File: config.mk
export PLATFORM = asap7
export DESIGN_NAME = sha256d_nonce_scheduler
export DESIGN_NICKNAME = d
export VERILOG_FILES = /design/src/rtl/sha256d_nonce_scheduler.sv
export SDC_FILE = /design/constraint.sdc
export NUM_CORES = 2
export LEC_CHECK = 0
export BUFFER_PORTS_ARGS = -buffer_cell BUFx3_ASAP7_75t_R
export CORE_AREA = 1 1 63.8 64
export CORNER = TC
export CTS_BUF_LIST = BUFx8_ASAP7_75t_R
export DETAILED_ROUTE_END_ITERATION = 8
export DIE_AREA = 0 0 64.8 65
export PLACE_DENSITY = 0.53
export SLEW_MARGIN = 20
export SYNTH_ARGS = -nofsm -noshare
export SYNTH_HDL_FRONTEND = slang
export SYNTH_SLANG_ARGS = --single-unit
export TNS_END_PERCENT = 50
File: constraint.sdc
# times in ps, capacitances in fF
create_clock -name clk -period 450 [get_ports clk]
set_clock_uncertainty 5 [all_clocks]
set_input_delay 45 -clock clk [delete_from_list [all_inputs] [get_ports clk]]
set_output_delay 45 -clock clk [all_outputs]
set_load 1 [all_outputs]
File: src/rtl/sha256d_nonce_scheduler.sv
// Nonce search sequencer for a single-block SHA-256 core: two core passes per nonce
// (double SHA-256), digest compared against a target until hit, range end, abort or timeout.
module sha256d_nonce_scheduler #(
    parameter int NONCE_WORD = 3,
    parameter int WDOG_CYC   = 96
) (
    input  logic         clk,
    input  logic         reset,
    input  logic         go,
    input  logic         abort,
    input  logic [511:0] tmpl,
    input  logic [31:0]  nonce_start,
    input  logic [31:0]  nonce_end,
    input  logic [255:0] target,
    output logic         busy,
    output logic         done,
    output logic         found,
    output logic         exhausted,
    output logic         err,
    output logic [31:0]  found_nonce,
    output logic [255:0] found_hash,
    output logic         core_reset,
    output logic         core_start,
    output logic [511:0] core_data_in,
    input  logic [255:0] core_data_out,
    input  logic         core_done
);

    localparam int WD_W = $clog2(WDOG_CYC + 1);

    typedef enum logic [3:0] {
        S_IDLE, S_RST1, S_START1, S_WAIT1, S_CAP1, S_RST2, S_START2, S_WAIT2, S_CMP
    } state_t;

    state_t         state_q, state_d;
    logic [511:0]   tmpl_q, tmpl_d;
    logic [255:0]   target_q, target_d;
    logic [31:0]    nonce_q, nonce_d;
    logic [31:0]    nonce_end_q, nonce_end_d;
    logic [WD_W-1:0] wd_q, wd_d;
    logic [511:0]   data_in_q, data_in_d;
    logic           done_q, done_d;
    logic           found_q, found_d;
    logic           exhausted_q, exhausted_d;
    logic           err_q, err_d;
    logic [31:0]    found_nonce_q, found_nonce_d;
    logic [255:0]   found_hash_q, found_hash_d;

    logic hit, last_nonce, wd_expired;

    function automatic logic [511:0] with_nonce(input logic [511:0] blk, input logic [31:0] n);
        logic [511:0] b;
        b = blk;
        b[32*NONCE_WORD +: 32] = n;
        return b;
    endfunction

    // Second pass hashes the 32-byte first digest, padded as a one-block 256-bit message.
    function automatic logic [511:0] second_block(input logic [255:0] d);
        logic [511:0] b;
        b = '0;
        for (int i = 0; i < 8; i++) begin
            b[32*i +: 32] = d[255-32*i -: 32];
        end
        b[32*8 +: 32]  = 32'h8000_0000;
        b[32*15 +: 32] = 32'h0000_0100;
        return b;
    endfunction

    assign hit        = core_data_out < target_q;
    assign last_nonce = nonce_q == nonce_end_q;
    assign wd_expired = wd_q == WD_W'(WDOG_CYC - 1);

    always_ff @(posedge clk) begin
        if (reset) state_q <= S_IDLE;
        else       state_q <= state_d;
    end

    always_comb begin
        state_d = state_q;
        if (state_q != S_IDLE && abort) begin
            state_d = S_IDLE;
        end else begin
            case (state_q)
                S_IDLE:   if (go) state_d = S_RST1;
                S_RST1:   state_d = S_START1;
                S_START1: state_d = S_WAIT1;
                S_WAIT1:  if (core_done) state_d = S_CAP1;
                          else if (wd_expired) state_d = S_IDLE;
                S_CAP1:   state_d = S_RST2;
                S_RST2:   state_d = S_START2;
                S_START2: state_d = S_WAIT2;
                S_WAIT2:  if (core_done) state_d = S_CMP;
                          else if (wd_expired) state_d = S_IDLE;
                S_CMP:    state_d = (hit || last_nonce) ? S_IDLE : S_RST1;
                default:  state_d = S_IDLE;
            endcase
        end
    end

    always_comb begin
        busy       = state_q != S_IDLE;
        core_reset = state_q inside {S_IDLE, S_RST1, S_RST2};
        core_start = state_q inside {S_START1, S_START2};
    end

    always_comb begin
        tmpl_d        = tmpl_q;
        target_d      = target_q;
        nonce_d       = nonce_q;
        nonce_end_d   = nonce_end_q;
        wd_d          = wd_q;
        data_in_d     = data_in_q;
        found_d       = found_q;
        exhausted_d   = exhausted_q;
        err_d         = err_q;
        found_nonce_d = found_nonce_q;
        found_hash_d  = found_hash_q;
        // Every exit to IDLE (hit, range end, abort, timeout) produces exactly one done.
        done_d        = (state_q != S_IDLE) && (state_d == S_IDLE);
        case (state_q)
            S_IDLE: if (go) begin
                tmpl_d      = tmpl;
                target_d    = target;
                nonce_d     = nonce_start;
                nonce_end_d = nonce_end;
                found_d     = 1'b0;
                exhausted_d = 1'b0;
                err_d       = 1'b0;
            end
            S_RST1:             data_in_d = with_nonce(tmpl_q, nonce_q);
            S_START1, S_START2: wd_d = WD_W'(1);
            S_WAIT1, S_WAIT2: begin
                if (!core_done) wd_d = wd_q + WD_W'(1);
                if (state_d == S_IDLE && !abort) err_d = 1'b1;
            end
            S_CAP1:             data_in_d = second_block(core_data_out);
            S_CMP: if (!abort) begin
                if (hit) begin
                    found_d       = 1'b1;
                    found_nonce_d = nonce_q;
                    found_hash_d  = core_data_out;
                end else if (last_nonce) begin
                    exhausted_d = 1'b1;
                end else begin
                    nonce_d = nonce_q + 32'd1;
                end
            end
            default: ;
        endcase
    end

    always_ff @(posedge clk) begin
        if (reset) begin
            done_q        <= 1'b0;
            found_q       <= 1'b0;
            exhausted_q   <= 1'b0;
            err_q         <= 1'b0;
            found_nonce_q <= '0;
            found_hash_q  <= '0;
            data_in_q     <= '0;
        end else begin
            done_q        <= done_d;
            found_q       <= found_d;
            exhausted_q   <= exhausted_d;
            err_q         <= err_d;
            found_nonce_q <= found_nonce_d;
            found_hash_q  <= found_hash_d;
            data_in_q     <= data_in_d;
        end
    end

    always_ff @(posedge clk) begin
        tmpl_q      <= tmpl_d;
        target_q    <= target_d;
        nonce_q     <= nonce_d;
        nonce_end_q <= nonce_end_d;
        wd_q        <= wd_d;
    end

    assign done         = done_q;
    assign found        = found_q;
    assign exhausted    = exhausted_q;
    assign err          = err_q;
    assign found_nonce  = found_nonce_q;
    assign found_hash   = found_hash_q;
    assign core_data_in = data_in_q;

endmodule

# Yosys cells after proc, flatten, opt, wreduce, memory -nomap -nowiden
# Cells that the tools add are included.
# totals
ff_bits,1647
in_bits,1093
output_inout_bits,807
# classes
add_sub_neg,2
eq_ne,18
magnitude_cmp,1
reduce_logical,23
mux,25
bitwise_logic,1
# op_table
op,n
$pmux W512 S2,1
$lt A256 B256 Y1,1
$mux W32,4
$pmux W32 S2,1
$pmux W4 S9,1
$add A32 B1 Y32 const B,1
$eq A32 B32 Y1,1
$mux W4,5
$eq A4 B3 Y1 const B,4
$ne A2 B2 Y1 const B,8
$pmux W7 S2,1
$reduce_and A5 Y1,2
$reduce_bool A2 Y1,5
$eq A4 B2 Y1 const B,2
$logic_not A4 Y1,2
$mux W1,8
$add A7 B1 Y7 const B,1
$eq A7 B7 Y1 const B,1
$mux W7,1
$pmux W1 S2,3
$reduce_and A3 Y1,2
$eq A4 B1 Y1 const B,1
$eq A4 B4 Y1 const B,1
$reduce_and A2 Y1,2
other kinds (8),11

# Longest topological paths before layout
# logic_depth
ltp_word,9
ltp_mapped,13
ltp_nobuf,10

# Worst setup path after synthesis
# No wires, ideal clock.
# synth_path
kind,register to register
startpoint,reg nonce_q[1]
endpoint,reg nonce_q[29]
stages_incl_launch_ff,12
t_arrival_ps,487.3
path_slack_ps,-49.0
path_buffers,1
synth_period_minus_slack_ps,499.0
path_cell_list,DFFHQNx1 > BUFx6f > OR4x1 > OR5x1 > OR5x1 > OR4x1 > OR4x1 > OR3x1 > OR2x2 > AO21x1 > AO21x1 > OA211x2
# synth_between
elab_chain_cells,5
# synth_rtl
item,line,rtl
start: declaration,38,"logic [31:0] nonce_q, nonce_d;"
start signal: assignment,176,nonce_q <= nonce_d;
$add A32 B1 Y32,146,nonce_d = nonce_q + 32'd1;
$mux W32,143,end else if (last_nonce) begin
$mux W32,139,if (hit) begin
$mux W32,138,S_CMP: if (!abort) begin
$pmux W32 S2,121,case (state_q)
# Several ways; a longest one is shown, not always the timed one. The select of a mux whose other input is x is not followed.
# A chain may end at the register's enable or synchronous reset.

# Worst setup path after layout
# layout_path
startpoint,reg target_q[39]
endpoint,"reg found_hash_q[203], in the netlist found_hash[203]"
# layout_between
elab_chain_cells,2
# layout_rtl
item,line,rtl
start: declaration,37,"logic [255:0] target_q, target_d;"
start signal: assignment,175,target_q <= target_d;
$lt A256 B256 Y1,70,assign hit = core_data_out < target_q;
$reduce_and A3 Y1 (no source line),n/a,
end signal: assignment,168,found_hash_q <= found_hash_d;
end: declaration,47,"logic [255:0] found_hash_q, found_hash_d;"
# Every way passes these cells.

==> out/qor.yml <==
outcome:
  status: "finished with violations"
  violations: "negative hold slack, max-slew violations, negative setup slack"
timing:
  whs_ps: -14.2
  tns_ps: -26757
  rsz0062_at_grt: "true"
  worst_pin_slew_ps: 345
  slew_headroom_pct: -7.83
  fmax_mhz: 1830
  fin_crit_sh_pct: 121
  hold_viol: 84
  post-route-min-period_ps: 546
  setup_violations: 324
  maxSlewViolCount: 23
  setup_ws_ps: -95.5
placed_design:
  place_area_um2: 1240
  hpwl_mm: 37.2
  gp_congestion: 0.630
  io_buffers: 1867
min_path:
  hold_class: "input pin to flip-flop"
flow_run:
  max_cap_viol_count: 0
routing:
  drc_errors: 0
  drt_pass1_iterations: 7
  drt-m2-wl_mm: 17.9
  drt_iter0_drc: 2002
  routed-wl-m3_mm: 23.0
  wl_mm: 51.5
  antenna_left: 0
  wl_m4_mm: 7.65
  avgRoutedWirePerCell_um: 3.30
  vias: 112336
  vias_per_cell: 7.20
floorplan:
  ioPinCount: 1900
  num_rows: 233
  die_height_um: 65
  die-area_um2: 4210
  die_x_um: 64.8
  start_util_pct: 25.9
  coreArea_um2: 3950
finish:
  design_area_um2: 1650
  drive_gt1_share_pct: 60.8
  syn2layout_area_growth_pct: 61.0
  fillerInstances: 18205
  finalNetCount: 15851
  seqCellArea_um2: 471
  layout_commonest_cell: "BUFx2"
  multi_input_area_um2: 459
  layout_common_cells: "BUFx2 (4769), BUFx3 (2539), DFFHQNx1 (1615)"
  antenna-diode-count: 0
cts:
  clock-sinks: 1615
  htreeDepth: 4
  clockRootBuffer: "BUFx8"
  worstSkewPairLatency_ps: 134
  tritoncts: "done"
  clk_path_buf_depth: 4
  cts_buffers: 208
  clkTransAtPathRegs_ps: 16
power:
  powerDensity_nw_per_um2: 11500
  power_mw: 19.0
  p_leak_nw: 1620
  peakVddDrop_v: 0.00387
synth:
  synth-seq-cells: 1615
  synth-main-ff-cell: "DFFHQNx1"
  synth.avg_cell_area_um2: 0.133
  netlist_area_um2: 1020
  synth_cell_types: 36
  ys.warnings.count: 1
  async_flop_share_pct: 0
  syn_inst: 7703
  seq_area_frac_synth_pct: 46.1
  syn_nets: 8796
critical_path:
  start_kind: "flip-flop"
  r2r_cells: 13
  r2r-start: "target_q[39]"
  worst_setup_path_end_kind: "flip-flop"
  worstSetupPathType: "flip-flop to flip-flop"
  crit_required_ps: 565
  r2r-end: "found_hash[203]"
  crit_end: "found_hash[203]"
  timing.reg2reg.setup_slack_ps: -96
  path_max_fanout: 26
  startpoint: "target_q[39]"
  cp.arrival_ps: 660
global_routing:
  grt_max_degree: 121
  grt_use_total_pct: 13.0
  grt_pass1_wl_mm: 63.6
  grt_pass1_vias: 86106
  grt-ovfl-total: 0
worst max-delay path: stages, from the launching register on:
cell	delay [ps]
DFFHQNx1	59
XOR2x2	30
OA211x2	38
OA211x2	38
AO221x1	34
AO221x1	40
AO211x2	31
AO21x2	29
AO222x2	49
BUFx6f	24
BUFx6f	23
BUFx6f	27
OR4x1	45
OA211x2	38
cell families after synthesis:
family | count (synthesis) | share of synthesized area (%)
flip-flops | 1615 | 46.1
buffers and inverters | 1710 | 9.09
XOR/XNOR | 202 | 3.17
AND/OR/NAND/NOR | 1900 | 16.8
AO/OA/AOI/OAI | 2233 | 24.3
adder cells (fa/ha/maj) | 43 | 0.552
registers in the layout (all words and copies together) (netlist names):
register and count:
tmpl_q 480, target_q 256, wd_q 7, found_hash 256, found_nonce 32, exhausted 1, found 1, done 1
nonce_end_q 32, state_q 4, err 1, nonce_q 32, core_data_in 512
layer usage:
layer	GRT usage, %	share of wire [%]
M3	23.7	45
M5	4.67	5.5
M2	28.1	35
M6	0.0787	0.080
M4	7.64	15
M7	0	0.029
through the flow:
| stage | setup WS, ps | utilization (%) | instances |
|---|---|---|---|
| finish | -95.5 | 41.7 | 15603 |
| global route | -113 | 41.7 | 15603 |
| CTS | -102 | 36.8 | 12989 |
| detailed placement | -138 | 31.4 | 10446 |
| global placement | -139 | 31.4 | 10446 |
| floorplan | -46.9 | - | 7703 |
cells in the mapped netlist (11+ instances only):
cell	count	area (um2)
AND2x2	311	27.2
AND3x1	518	45.3
AND4x1	45	4.59
AND5x1	11	1.28
AO21x1	819	71.6
AO221x1	47	6.85
AO22x1	311	40.8
AO32x1	11	1.28
AOI21x1	26	3.03
AOI22x1	19	2.77
BUFx2	608	44.3
DFFHQNx1	1615	471
INVx1	1093	47.8
MAJx2	43	5.64
NAND2x1	33	2.89
NOR2x1	598	52.3
OA211x2	382	44.6
OA21x2	305	31.1
OAI21x1	15	1.75
OAI22x1	274	39.9
OR2x2	37	3.24
OR3x1	27	2.36
OR4x1	308	31.4
XNOR2x2	22	3.53
XOR2x2	180	28.9
report_power, final:
group          leakage (nW)  total (mW)  internal (mW)  switching, mW
registers               363        7.33           6.44          0.896
logic                  1200        8.00           4.45           3.55
clock network          64.6        3.62           1.93           1.69
total                  1620        19.0           12.8           6.14
layout make-up:
type                    count  area share, %
inverters                1093           2.91
multi-input cells        4378           27.9
well taps                 701           1.24
flip-flops and latches   1615           28.6
clock inverters           103          0.357
clock buffers             251           2.67
repair buffers           7462           36.3
how the worst min path moves through the flow:
| stage | endpoint | cells after the start | start | slack (ps) |
|---|---|---|---|---|
| 2_1_floorplan | state_q[2] | 1 | reset | 37 |
| 3_3_place_gp | tmpl_q[50] | 2 | tmpl_q[50] | 60 |
| 3_5_place_dp | tmpl_q[39] | 2 | tmpl_q[39] | 60 |
| 4_1_cts | tmpl_q[196] | 3 | tmpl[196] | -82 |
| 5_1_grt | tmpl_q[259] | 5 | tmpl[259] | -32 |
| 6_report | target_q[137] | 5 | target[137] | -14 |
what timing repair did:
| action | CTS | global route |
|---|---|---|
| hold endpoints to repair | 1327 | 1325 |
| gates cloned | 11 | 6 |
| pin swaps | 85 | 23 |
| hold buffers | 2167 | 2602 |
| setup endpoints to repair | 324 | 324 |
| resized for setup | 46 | 21 |
| setup buffers | 11 | 5 |
(Power assumes the default switching activity.)
